`config.mk`:
```
export PLATFORM = asap7
export DESIGN_NAME = dac_serial_capture
export DESIGN_NICKNAME = d
export VERILOG_FILES = /design/src/rtl/dac_serial_capture.sv
export SDC_FILE = /design/constraint.sdc
export NUM_CORES = 1
export LEC_CHECK = 0
export BUFFER_PORTS_ARGS = -buffer_cell BUFx4_ASAP7_75t_R
export CORE_ASPECT_RATIO = 0.7
export CORE_MARGIN = 1.2
export CORE_UTILIZATION = 58
export CORNER = WC
export DETAILED_ROUTE_END_ITERATION = 10
export PLACE_DENSITY = 0.81
export REMOVE_ABC_BUFFERS = 1
export SETUP_SLACK_MARGIN = 30.0
export SYNTH_ARGS = -nofsm -noshare
export SYNTH_HDL_FRONTEND = slang
export SYNTH_SLANG_ARGS = --single-unit
```
`constraint.sdc`:
```
# times in ps, capacitances in fF
create_clock -name dataclk -period 530 [get_ports dataclk]
set_input_delay 79.5 -clock dataclk [delete_from_list [all_inputs] [get_ports dataclk]]
set_output_delay 79.5 -clock dataclk [all_outputs]
set_load 0.5 [all_outputs]
```
`src/rtl/dac_serial_capture.sv`:
```
// Receive-side decoder for the 3-wire DAC serial link: oversamples SYNC/SCLK/DIN on dataclk,
// reassembles each frame into pd_mode and word_out, and counts good and malformed frames.
module dac_serial_capture #(
    parameter int unsigned FRAME_BITS  = 24,
    parameter int unsigned DATA_BITS   = 16,
    parameter int unsigned SYNC_STAGES = 2
) (
    input  logic                 dataclk,
    input  logic                 reset,
    input  logic                 DAC_SYNC,
    input  logic                 DAC_SCLK,
    input  logic                 DAC_DIN,
    output logic [DATA_BITS-1:0] word_out,
    output logic [1:0]           pd_mode,
    output logic                 word_valid,
    output logic                 frame_error,
    output logic [15:0]          frame_count,
    output logic [7:0]           error_count,
    output logic                 busy
);

    localparam int unsigned CNT_W = $clog2(FRAME_BITS + 1);

    typedef enum logic [1:0] {IDLE, SHIFT, WAIT_HIGH} state_t;

    logic [SYNC_STAGES-1:0] sync_sr, sclk_sr, din_sr;
    logic                   sync_h, sclk_h;
    logic                   sync_fall, sync_rise, sclk_fall;
    logic                   sync_fall_q, sync_rise_q, sclk_fall_q, din_q;

    state_t                 state, state_n;
    logic [FRAME_BITS-1:0]  shreg, shreg_n, shifted;
    logic [CNT_W-1:0]       bit_cnt, bit_cnt_n, bit_cnt_inc;
    logic                   extra_seen, extra_seen_n;
    logic [DATA_BITS-1:0]   word_out_n;
    logic [1:0]             pd_mode_n;
    logic                   word_valid_n, frame_error_n;
    logic [15:0]            frame_count_n;
    logic [7:0]             error_count_n;

    // Presets match an idle link (SYNC and SCLK high) so reset release creates no edges.
    always_ff @(posedge dataclk or negedge reset) begin
        if (!reset) begin
            sync_sr <= '1;
            sclk_sr <= '1;
            din_sr  <= '0;
            sync_h  <= 1'b1;
            sclk_h  <= 1'b1;
        end else begin
            sync_sr <= {sync_sr[SYNC_STAGES-2:0], DAC_SYNC};
            sclk_sr <= {sclk_sr[SYNC_STAGES-2:0], DAC_SCLK};
            din_sr  <= {din_sr[SYNC_STAGES-2:0], DAC_DIN};
            sync_h  <= sync_sr[SYNC_STAGES-1];
            sclk_h  <= sclk_sr[SYNC_STAGES-1];
        end
    end

    assign sclk_fall = sclk_h & ~sclk_sr[SYNC_STAGES-1];
    assign sync_fall = sync_h & ~sync_sr[SYNC_STAGES-1];
    assign sync_rise = ~sync_h & sync_sr[SYNC_STAGES-1];

    // Edge strobes and data are registered together so they stay aligned into the FSM.
    always_ff @(posedge dataclk or negedge reset) begin
        if (!reset) begin
            sclk_fall_q <= 1'b0;
            sync_fall_q <= 1'b0;
            sync_rise_q <= 1'b0;
            din_q       <= 1'b0;
        end else begin
            sclk_fall_q <= sclk_fall;
            sync_fall_q <= sync_fall;
            sync_rise_q <= sync_rise;
            din_q       <= din_sr[SYNC_STAGES-1];
        end
    end

    assign shifted     = {shreg[FRAME_BITS-2:0], din_q};
    assign bit_cnt_inc = bit_cnt + 1'b1;

    always_comb begin
        state_n       = state;
        shreg_n       = shreg;
        bit_cnt_n     = bit_cnt;
        extra_seen_n  = extra_seen;
        word_out_n    = word_out;
        pd_mode_n     = pd_mode;
        word_valid_n  = 1'b0;
        frame_error_n = 1'b0;
        frame_count_n = frame_count;
        error_count_n = error_count;

        unique case (state)
            IDLE: begin
                if (sync_fall_q) begin
                    state_n      = SHIFT;
                    shreg_n      = '0;
                    bit_cnt_n    = '0;
                    extra_seen_n = 1'b0;
                end
            end
            SHIFT: begin
                if (sclk_fall_q && bit_cnt_inc == CNT_W'(FRAME_BITS)) begin
                    shreg_n       = shifted;
                    bit_cnt_n     = bit_cnt_inc;
                    word_out_n    = shifted[DATA_BITS-1:0];
                    pd_mode_n     = shifted[DATA_BITS+1:DATA_BITS];
                    word_valid_n  = 1'b1;
                    frame_count_n = frame_count + 1'b1;
                    state_n       = sync_rise_q ? IDLE : WAIT_HIGH;
                end else if (sync_rise_q) begin
                    frame_error_n = 1'b1;
                    if (error_count != '1) error_count_n = error_count + 1'b1;
                    state_n       = IDLE;
                end else if (sclk_fall_q) begin
                    shreg_n   = shifted;
                    bit_cnt_n = bit_cnt_inc;
                end
            end
            WAIT_HIGH: begin
                if (sync_rise_q) begin
                    state_n = IDLE;
                end else if (sclk_fall_q && !extra_seen) begin
                    extra_seen_n  = 1'b1;
                    frame_error_n = 1'b1;
                    if (error_count != '1) error_count_n = error_count + 1'b1;
                end
            end
            default: state_n = IDLE;
        endcase
    end

    always_ff @(posedge dataclk or negedge reset) begin
        if (!reset) begin
            state       <= IDLE;
            shreg       <= '0;
            bit_cnt     <= '0;
            extra_seen  <= 1'b0;
            word_out    <= '0;
            pd_mode     <= '0;
            word_valid  <= 1'b0;
            frame_error <= 1'b0;
            frame_count <= '0;
            error_count <= '0;
            busy        <= 1'b0;
        end else begin
            state       <= state_n;
            shreg       <= shreg_n;
            bit_cnt     <= bit_cnt_n;
            extra_seen  <= extra_seen_n;
            word_out    <= word_out_n;
            pd_mode     <= pd_mode_n;
            word_valid  <= word_valid_n;
            frame_error <= frame_error_n;
            frame_count <= frame_count_n;
            error_count <= error_count_n;
            busy        <= (state_n == SHIFT);
        end
    end

endmodule

```
==> results.md, run 1 <==
* Core ar. at ~85 um2
* Clock Path Buffers at 2
* RSZ-0062 raised after global routing: no
* Synth top cells by count: DFFASRHQNx1, INVx1, OA21x2
* Via count at 3218
* Largest net degree at the start of global routing at 71
* Final nets at around 450
* Synth Warn # at 1
* R2R depth at 5
* Residual DRC at 0
* Hold Fails Final Rpt at 0
* Cell Int Power at 0.1752 mW
* Most frequent cell after synthesis: DFFASRHQNx1
* Syn avg cell area at 0.1654 um2
* Fill cells at about 440
* Vias in the first global route at ~3000
* Hold Path Stages at 2
* Finished Core Util at roughly 75%
* Cell Pwr Density at a little over 4000 nW/um2
* Post-Route WL at ~800 um
* H-tree depth at 3
* GRT Total Usage at between 7 and 8%
* Design Area, Final at about 63 um2
* Port bufs at 49
* Post-synthesis sequential area ratio at 59.68%
* Synth Register Bits at 81
* Switching Fraction at between 30% and 40%
* # diodes at 0
* Fin worst setup slack at 42.42 ps
* Critical path class: reg2reg
* Initial Util at between 60% and 70%
* Top-area cell type share of the netlist area at slightly below 60%
* GRT overflow at 0
* Synth cell types at 28
* Maximum vdd drop at 2.125 mV
* Post-Layout Cell Count at just over 500
* Cells after Synth at 311
* Final Total Pwr at ~0.26 mW
* FP Rows at 28
* # setup viols final at 0
* Netlist Area Pre-Place at between 50 and 60 um2
* Lkg Pwr at roughly 720 nW
* P_sw at ~0.080 mW
* Cells after DPL at slightly below 500
* CTS Sinks at between 80 and 90
* WL/cell at about 1.6 um
* Post-detail-place hpwl at a little under 600 um
* Die Y at 10.28 um
* Clk slew on worst S/H paths at around 34 ps
* Seq pwr share at a little over two fifths
* DP Worst Slack at 45.04 ps
* Req. time, crit path at ~590 ps
* Synth top area cells: DFFASRHQNx1, INVx1, OAI22x1
* Die area at 140.4 um2
* Num CTS Buffers at 9
* Hold WS at between 20 and 25 ps
* Post-CTS Setup Inserts at 0
* Max Fclk at slightly above 2 GHz
* IO Pins at 50
* Placer Congestion at roughly 0.54
* Layout overhead on the synthesized area at 23.07%
* Post-route ant nets at 0
* Worst setup SP type: flop
* Width of the die at about 14 um
* Maxcap violations at 0
* Clock power share at between 30% and 40%
* Clock Root Buffer: BUFx4
* Final worst-path cycle share at 92.00%
* Placement Cell Area at about 61 um2
* Logic gate share of total power at approximately 18%
* Clock latency on the worst-skew pair at between 90 and 100 ps
* CTS resizes at 0
* Sum of negative setup slack at 0 ps
* Max-slew headroom at between 10% and 20%
* DRT iter0 DRCs at 97
* Main synth FF type: DFFASRHQNx1
* Worst slew pin tran at approximately 270 ps
* First-pass GRT wire length at about 1400 um
* DR pass1 iterations at 2
* Crit path arrival time at roughly 550 ps
* Crit Path Max Fanout at 9
* Clock Skew at 5.885 ps
* Crit end category: flop
* Run status: finished clean
* Via density at between 6 and 7
* Layout cell share with drive strength beyond 1 at 28.70%
* CTS tree: built
* Biggest area consumer among synthesized cells: DFFASRHQNx1
* Final slew viol count at 0
* Final period demand of the worst path at ~500 ps
* Min-Delay Path Class: in2reg
* Synth async-reset ratio at 100.0%
-- cell usage in the layout (no fill, tap or decap) --
cell         netlist  layout
OR4x2              4       4
OR3x2              1       1
OAI21x1            6       6
BUFx3              3       1
OR5x1              3       3
OR2x2              2       2
TIEHIx1            1      81
OA21x2            25      25
NAND2x1           22      22
AO21x2             0       1
AND2x2             9       9
AOI22x1            1       1
AND5x1             2       2
XNOR2x1            3       3
OA31x2             1       1
OR4x1              6       6
AOI21x1            4       4
AND3x1             4       4
BUFx6f             1       1
OAI22x1           18      18
AO21x1             6       5
NOR2x1            10      10
XNOR2x2           12      12
OR3x1             16      16
BUFx4              0      58
AO32x1             1       1
DFFASRHQNx1       81      81
INVx2              2       3
BUFx2              6       8
BUFx10             0       4
INVx1             61      60
-- power groups by stage --
stage,Sequential [mW],Clock [mW],Combinational [mW]
after global placement,0.114,0,0.0451
final,0.113,0.0973,0.0463
after CTS,0.112,0.0982,0.0463
after detailed placement,0.115,0,0.0459
after floorplan,0.114,0,0.0304
after global routing,0.113,0.103,0.0490
-- sequential cells by signal (all words and copies together) (netlist names), 2 cells and up --
| name | flops |
|---|---|
| bit_cnt | 5 |
| din_sr | 2 |
| error_count | 8 |
| frame_count | 16 |
| pd_mode | 2 |
| sclk_sr | 2 |
| shreg | 17 |
| state | 2 |
| sync_sr | 2 |
| word_out | 16 |
-- critical path, stage by stage (launching register included) --
cell	delay (ps)
DFFASRHQNx1	125
OR3x2	82
OR3x1	59
OR3x1	83
OR3x1	62
XNOR2x2	46
-- cell type report --
type / instances / area (um2) / area share, %
Tap cell: 56 / 1.633 / 2.579
Tie cell: 81 / 3.543 / 5.595
Multi-Input combinational cell: 156 / 17.09 / 26.99
Clock buffer: 16 / 1.954 / 3.085
Inverter: 63 / 2.799 / 4.421
Sequential cell: 81 / 30.71 / 48.49
Timing Repair Buffer: 56 / 5.599 / 8.842
-- cells by family after synthesis --
logic type	synth area share [%]
xor gates and xnor gates	4.761
DFF	59.68
other	0.08501
and+or+nand+nor	14.14
AOI/OAI and AO/OA	14.28
buffers and inverters	7.056
-- routing by layer --
layer | global-route usage, % | wire [um] | vias to the layer above
M2 | 15.74 | 289 | 1807
M3 | 14.62 | 413 | 180
M7 | 0 | 0 | -
M6 | 0 | 0 | 0
M1 | - | - | 1191
M5 | 2.307 | 25 | 0
M4 | 3.627 | 83 | 40
-- repair_timing --
action / CTS / global route
endpoints found under the hold margin: 3 / 0
setup endpoints to repair: 0 / 0
hold buffers: 3 / 0
-- worst paths after layout --
check / startpoint / end / slack [ps]
max: bit_cnt[0] / frame_count[11] / 42
min: DAC_SCLK / sclk_sr[0] / 23
max reg2reg: bit_cnt[0] / frame_count[11] / 42
min reg2reg: din_sr[1] / din_q / 64
max in group asynchronous: reset / sync_rise_q / 338
min in group asynchronous: reset / frame_count[10] / 30
Power figures use the tool's default switching activity.
==> run 2: changes to the inputs <==
--- a/config.mk
+++ b/config.mk
@@ -5,13 +5,14 @@
 export SDC_FILE = /design/constraint.sdc
 export NUM_CORES = 1
 export LEC_CHECK = 0
-export BUFFER_PORTS_ARGS = -buffer_cell BUFx4_ASAP7_75t_R
 export CORE_ASPECT_RATIO = 0.7
 export CORE_MARGIN = 1.2
-export CORE_UTILIZATION = 58
+export CORE_UTILIZATION = 60
 export CORNER = WC
 export DETAILED_ROUTE_END_ITERATION = 10
-export PLACE_DENSITY = 0.81
+export DONT_BUFFER_PORTS = 1
+export PLACE_DENSITY = 0.78
+export RECOVER_POWER = 100
 export REMOVE_ABC_BUFFERS = 1
 export SETUP_SLACK_MARGIN = 30.0
 export SYNTH_ARGS = -nofsm -noshare
==> run 2 against run 1 <==
  * The run now ends with max-slew violations unresolved
  * Register-to-register slack lost 3 ps
  * Clock-buffer cell count down 5
  * Hold slack got worse by 12 ps
  * Final area down 7.9%
  * Fmax decreased by 0.54%
  * Sequential power about the same
==> results.md, run 2 (same netlist as run 1, synthesis figures left out) <==
* Width of the die at 13.47 um (-1.4%)
* Die Y at 10.15 um (-1.3%)
* FP Rows at 28 (unchanged)
* IO Pins at 50 (unchanged)
* DRT iter0 DRCs at 54 (-44%)
* Crit Path Max Fanout at 9 (unchanged)
* Final worst-path cycle share at 92.50% (+0.50 points)
* Final slew viol count at 82 (+82)
* Worst setup SP type: flop
* M3 Use GR at 14.64% (about the same)
* CTS tree: built
* CTS Sinks at 81 (unchanged)
* M2 Use GR at 16.91% (+1.2 points)
* Residual DRC at 0 (unchanged)
* Req. time, crit path at 590 ps (-2 ps)
* Commonest non-fill, non-tap cells in the layout: DFFASRHQNx1, TIEHIx1, INVx1
* Layout cell share with drive strength beyond 1 at 20.24% (-8.5 points)
* Layout overhead on the synthesized area at 13.29%
* Critical path class: reg2reg
* Via density at 6.524 (+3.2%)
* GRT Total Usage at 7.688% (+0.31 points)
* Post-Route WL at 791 um (-2.5%)
* # setup viols final at 0 (unchanged)
* Finished Core Util at 69.99% (-4.9 points)
* WL/cell at 1.697 um (+6.5%)
* Cell Pwr Density at 3984 nW/um2 (-1.5%)
* Maximum vdd drop at 2.381 mV (+12%)
* H-tree depth at 3 (unchanged)
* GRT overflow at 0 (unchanged)
* Clock latency on the worst-skew pair at 91 ps (about the same)
* Maxcap violations at 0 (unchanged)
* Crit path arrival time at 550 ps (about the same)
* Post-detail-place hpwl at 561.7 um (-4.1%)
* Num CTS Buffers at 9 (unchanged)
* Post-CTS Setup Inserts at 0 (unchanged)
* Hold Fails Final Rpt at 0 (unchanged)
* RSZ-0062 raised after global routing: no
* Clk slew on worst S/H paths at 36 ps (+2 ps)
* CTS Hold Bufs at 7 (+4)
* GR peak layer: M2
* Crit end category: flop
* Clock Root Buffer: BUFx4
* Fin worst setup slack at 39.76 ps (-2.663 ps)
* Initial Util at 61.78% (+0.90 points)
* Vias in the first global route at 2878 (-5.6%)
* Final nets at 411 (-9.3%)
* Largest net degree at the start of global routing at 82 (+15%)
* Clock Path Buffers at 2 (unchanged)
* Via count at 3040 (-5.5%)
* GRT M4 Usage at 4.062% (+0.44 points)
* Run status: complete, but fails checks
* Min-Delay Path Class: in2reg
* Post-route ant nets at 0 (unchanged)
* Placer Congestion at 0.5543 (+2.3%)
* DR pass1 iterations at 3 (+1)
* Leading registers by flop count: shreg x17, frame_count x16, word_out x16
* Core ar. at 83.28 um2 (-1.4%)
* Die area at 136.7 um2 (-2.7%)
* Final period demand of the worst path at 490.2 ps (+2.663 ps)
* Number of flip-flops in the largest register at 17 (unchanged)
* Clock Skew at 6.630 ps (+0.7447 ps)
* DP Worst Slack at 51.76 ps (+6.714 ps)
* Failing checks: max-slew violations
* First-pass GRT wire length at 1371 um (+0.88%)
* # diodes at 0 (unchanged)
* Port bufs at 0 (-100%)
* Max Fclk at 2.040 GHz (-0.54%)
* Top reg by flops: shreg
* Max-slew headroom at -70.62% (-86 points)
* Lkg Pwr at 529.7 nW (-26%)
* Worst slew pin tran at 546.0 ps (+274.2 ps)
run 2: cell count changes in the layout (fill, tap and decap cells not counted), moves of 2 or more:
cell,change
BUFx2,+5
INVx1,+2
BUFx10,-3
INVx2,-2
BUFx4,-49
INVx4,+3
run 2: worst max-delay path: stages, from the launching register on:
cell	delay, ps
DFFASRHQNx1	119
OR3x1	81
OR3x1	64
OR3x1	84
OR5x1	90
XNOR2x1	20
run 2: where the power goes:
part,leakage (nW),switching (mW),total [mW],internal [mW]
Sequential,158,0.0110,0.112,0.101
Combinational,347,0.0235,0.0393,0.0154
Clock,25.3,0.0466,0.0811,0.0344
run 2: area by class of cell:
| class | instances | area, um2 |
|---|---|---|
| flip-flops and latches | 81 | 30.71 |
| clock inverters | 4 | 0.3353 |
| multi-input cells | 156 | 17.06 |
| clock buffers | 11 | 1.196 |
| tie cells | 81 | 3.543 |
| well taps | 56 | 1.633 |
| inverters | 63 | 2.770 |
| repair buffers | 14 | 1.050 |
| fillers | 453 | 24.99 |
run 2: through the flow:
stage               hold slack, ps  instances  area [um2]  setup TNS, ps  total power, mW
global route                 2.623        466       58.29              0           0.2423
CTS                          7.378        466       58.50              0           0.2341
finish                       10.78        466       58.29              0           0.2322
detailed placement           52.17        444       56.35              0           0.1506
floorplan                    36.66        381       54.11         -632.6           0.1442
global placement             53.73        444       56.35              0           0.1495
run 2: final timing paths:
path / endpoint / slack (ps) / start / depth (start not counted)
hold reg to reg: din_sr[1] / 62 / din_sr[0] / 1
hold / removal: din_sr[0] / 11 / DAC_DIN / 2
setup / recovery: frame_count[15] / 40 / bit_cnt[1] / 5
min in group asynchronous: shreg[1] / 118 / reset / 1
setup reg to reg: frame_count[15] / 40 / bit_cnt[1] / 5
max in group asynchronous: sync_h / 212 / reset / 1
run 2: per-layer routing:
metal | routed length [um] | up-vias
M7 | 0 | -
M6 | 0 | 0
M5 | 34 | 0
M4 | 101 | 42
M3 | 380 | 203
M2 | 275 | 1690
M1 | - | 1105
==> run 3: changes to the inputs <==
--- a/config.mk
+++ b/config.mk
@@ -9,6 +9,7 @@
 export CORE_MARGIN = 1.2
 export CORE_UTILIZATION = 60
 export CORNER = WC
+export CTS_BUF_LIST = BUFx8_ASAP7_75t_R
 export DETAILED_ROUTE_END_ITERATION = 10
 export DONT_BUFFER_PORTS = 1
 export PLACE_DENSITY = 0.78
==> run 3 against run 2 <==
  * The run still ends with max-slew violations unresolved
  * First-iteration DRC count increased by 44%
  * Non-clock buffer count unchanged
  * Fmax increased by 0.41%
  * Via count decreased by 0.13%
  * Cell count unchanged
  * Clock-buffer cell count decreased by 2
  * Sequential cell count unchanged
  * Sequential share of layout area decreased by 0.43 points
  * Clock power increased by 20%
  * Register-to-register slack improved by 2 ps
  * Routed wire length increased by 0.13%
  * Critical path type unchanged
  * Critical endpoint unchanged
==> results.md, run 3 (same netlist as run 1, synthesis figures left out) <==
* R2r startpoint: bit_cnt[1]
* Critical path origin: bit_cnt[1]
* Leading registers by flop count: shreg x17, frame_count x16, word_out x16
* Number of flip-flops in the largest register at 17 (unchanged)
* Req. time, crit path at 574 ps (-16 ps)
* Clock Skew at 4.517 ps (-2.112 ps)
* Final worst-path cycle share at 92.12% (-0.38 points)
* Residual DRC at 0 (unchanged)
* Clk slew on worst S/H paths at 24 ps (-12 ps)
* Run status: complete, but fails checks
* First-pass GRT wire length at 1365 um (-0.44%)
* Delay-heaviest family, CP: simple AND/OR/NAND/NOR gates
* GRT overflow at 0 (unchanged)
* Via density at 6.515 (-0.13%)
* DR pass1 iterations at 4 (+1)
* Post-detail-place hpwl at 561.7 um (unchanged)
* Crit Path Max Fanout at 9 (unchanged)
* Cell Pwr Density at 4241 nW/um2 (+6.4%)
* DRT iter0 DRCs at 78 (+44%)
* Crit-path max cell delay at 116 ps (-4 ps)
* Placement Cell Area at 56.35 um2 (unchanged)
* Via count at 3036 (-0.13%)
* GRT Total Usage at 7.730% (+0.042 points)
* Num CTS Buffers at 9 (unchanged)
* Final slew viol count at 82 (unchanged)
* Die area at 136.7 um2 (unchanged)
* Width of the die at 13.47 um (unchanged)
* Initial Util at 61.78% (unchanged)
* Final nets at 411 (unchanged)
* Worst path cell trace: OR3x1, OR3x1, OR3x1, OR5x1, XNOR2x1
* Critical path class: reg2reg
* Worst setup SP type: flop
* Top reg by flops: shreg
* Crit path arrival time at 532 ps (-18 ps)
* Lkg Pwr at 540.4 nW (+2.0%)
* WL/cell at 1.700 um (+0.13%)
* Worst slew pin tran at 592.2 ps (+46.17 ps)
* Crit end category: flop
* Min-Delay Path Class: in2reg
* Post-Route WL at 792 um (+0.13%)
* Layout overhead on the synthesized area at 14.22%
* H-tree depth at 3 (unchanged)
* Placer Congestion at 0.5543 (unchanged)
* Die Y at 10.15 um (unchanged)
* Hold Fails Final Rpt at 0 (unchanged)
* Maxcap violations at 0 (unchanged)
* Failing checks: max-slew violations
* Hold wc startpoint: DAC_DIN
* IO Pins at 50 (unchanged)
* Largest net degree at the start of global routing at 82 (unchanged)
* Max-slew headroom at -85.05% (-14 points)
* # setup viols final at 0 (unchanged)
* Layout cell share with drive strength beyond 1 at 20.00% (-0.24 points)
* RSZ-0062 raised after global routing: no
* Core ar. at 83.28 um2 (unchanged)
* Commonest non-fill, non-tap cells in the layout: DFFASRHQNx1, TIEHIx1, INVx1
* Finished Core Util at 70.57% (+0.58 points)
* Port bufs at 0 (unchanged)
* Maximum vdd drop at 2.201 mV (-7.6%)
* CTS tree: built
* CTS Sinks at 81 (unchanged)
* Critical path's slowest cell: DFFASRHQNx1
* FP Rows at 28 (unchanged)
* Clock latency on the worst-skew pair at 75 ps (-15 ps)
* Clock Root Buffer: BUFx8
* Post-route ant nets at 0 (unchanged)
* Max Fclk at 2.048 GHz (+0.41%)
* Final period demand of the worst path at 488.2 ps (-2.001 ps)
* Design Area, Final at 58.77 um2 (+0.83%)
* CP dominant cell by count: OR3x1
* Vias in the first global route at 2884 (+0.21%)
* Worst Path Buf+Inv at 0 (unchanged)
* Clock Path Buffers at 2 (unchanged)
* # diodes at 0 (unchanged)
==> run 3: cell types whose count changed in the layout (fill, tap and decap cells not counted) <==
| cell | delta |
|---|---|
| INVx1 | +1 |
| BUFx2 | -1 |
| BUFx10 | -1 |
| BUFx4 | -9 |
| INVx2 | +1 |
| BUFx8 | +9 |
==> run 3: power by group <==
group	internal, mW	leakage [nW]	switching, mW	total, mW
clock network	0.0486	36.1	0.0487	0.0973
registers	0.101	158	0.0110	0.112
logic	0.0154	347	0.0237	0.0395
==> run 3: repair_timing <==
| action | CTS | global route |
|---|---|---|
| hold endpoints to repair | 84 | 3 |
| hold buffers | 4 | 3 |
| setup buffers | 0 | 0 |
==> run 3: layout make-up <==
| type | instances | area [um2] |
|---|---|---|
| flip-flops and latches | 81 | 30.71 |
| fillers | 448 | 24.51 |
| multi-input cells | 156 | 17.06 |
| tie cells | 81 | 3.543 |
| inverters | 63 | 2.770 |
| well taps | 56 | 1.633 |
| clock buffers | 9 | 1.575 |
| repair buffers | 14 | 1.050 |
| clock inverters | 6 | 0.4374 |
==> run 3: worst register-to-register path: cells and delay by family (launching register included) <==
family / cells / stage delay (ps)
and+or+nand+nor: 4 / 321
xor gates and xnor gates: 1 / 21
DFF: 1 / 116
==> run 3: worst paths after layout <==
path | endpoint | slack (ps) | cells past startpoint
max | frame_count[15] | 42 | 5
min | din_sr[0] | 30 | 2
max reg2reg | frame_count[15] | 42 | 5
min reg2reg | din_sr[1] | 64 | 1
max in group asynchronous | sync_h | 177 | 1
min in group asynchronous | shreg[1] | 121 | 1
==> run 3: stage by stage <==
| stage | instances | hold slack, ps | setup WS [ps] | setup TNS [ps] | power [mW] |
|---|---|---|---|---|---|
| floorplan | 381 | 36.66 | -52.29 | -632.6 | 0.1442 |
| global placement | 444 | 53.73 | 60.90 | 0 | 0.1495 |
| detailed placement | 444 | 52.17 | 51.76 | 0 | 0.1506 |
| CTS | 463 | 1.358 | 49.79 | 0 | 0.2509 |
| global route | 466 | 24.61 | 22.31 | 0 | 0.2596 |
| finish | 466 | 29.54 | 41.76 | 0 | 0.2492 |
==> run 3: metal layers <==
| metal | routed length, um | GRT usage, % | up-vias |
|---|---|---|---|
| M7 | 0 | 0 | - |
| M6 | 0 | 0 | 0 |
| M5 | 38 | 2.783 | 0 |
| M4 | 102 | 4.179 | 48 |
| M3 | 379 | 14.45 | 207 |
| M2 | 272 | 16.83 | 1676 |
| M1 | - | - | 1105 |
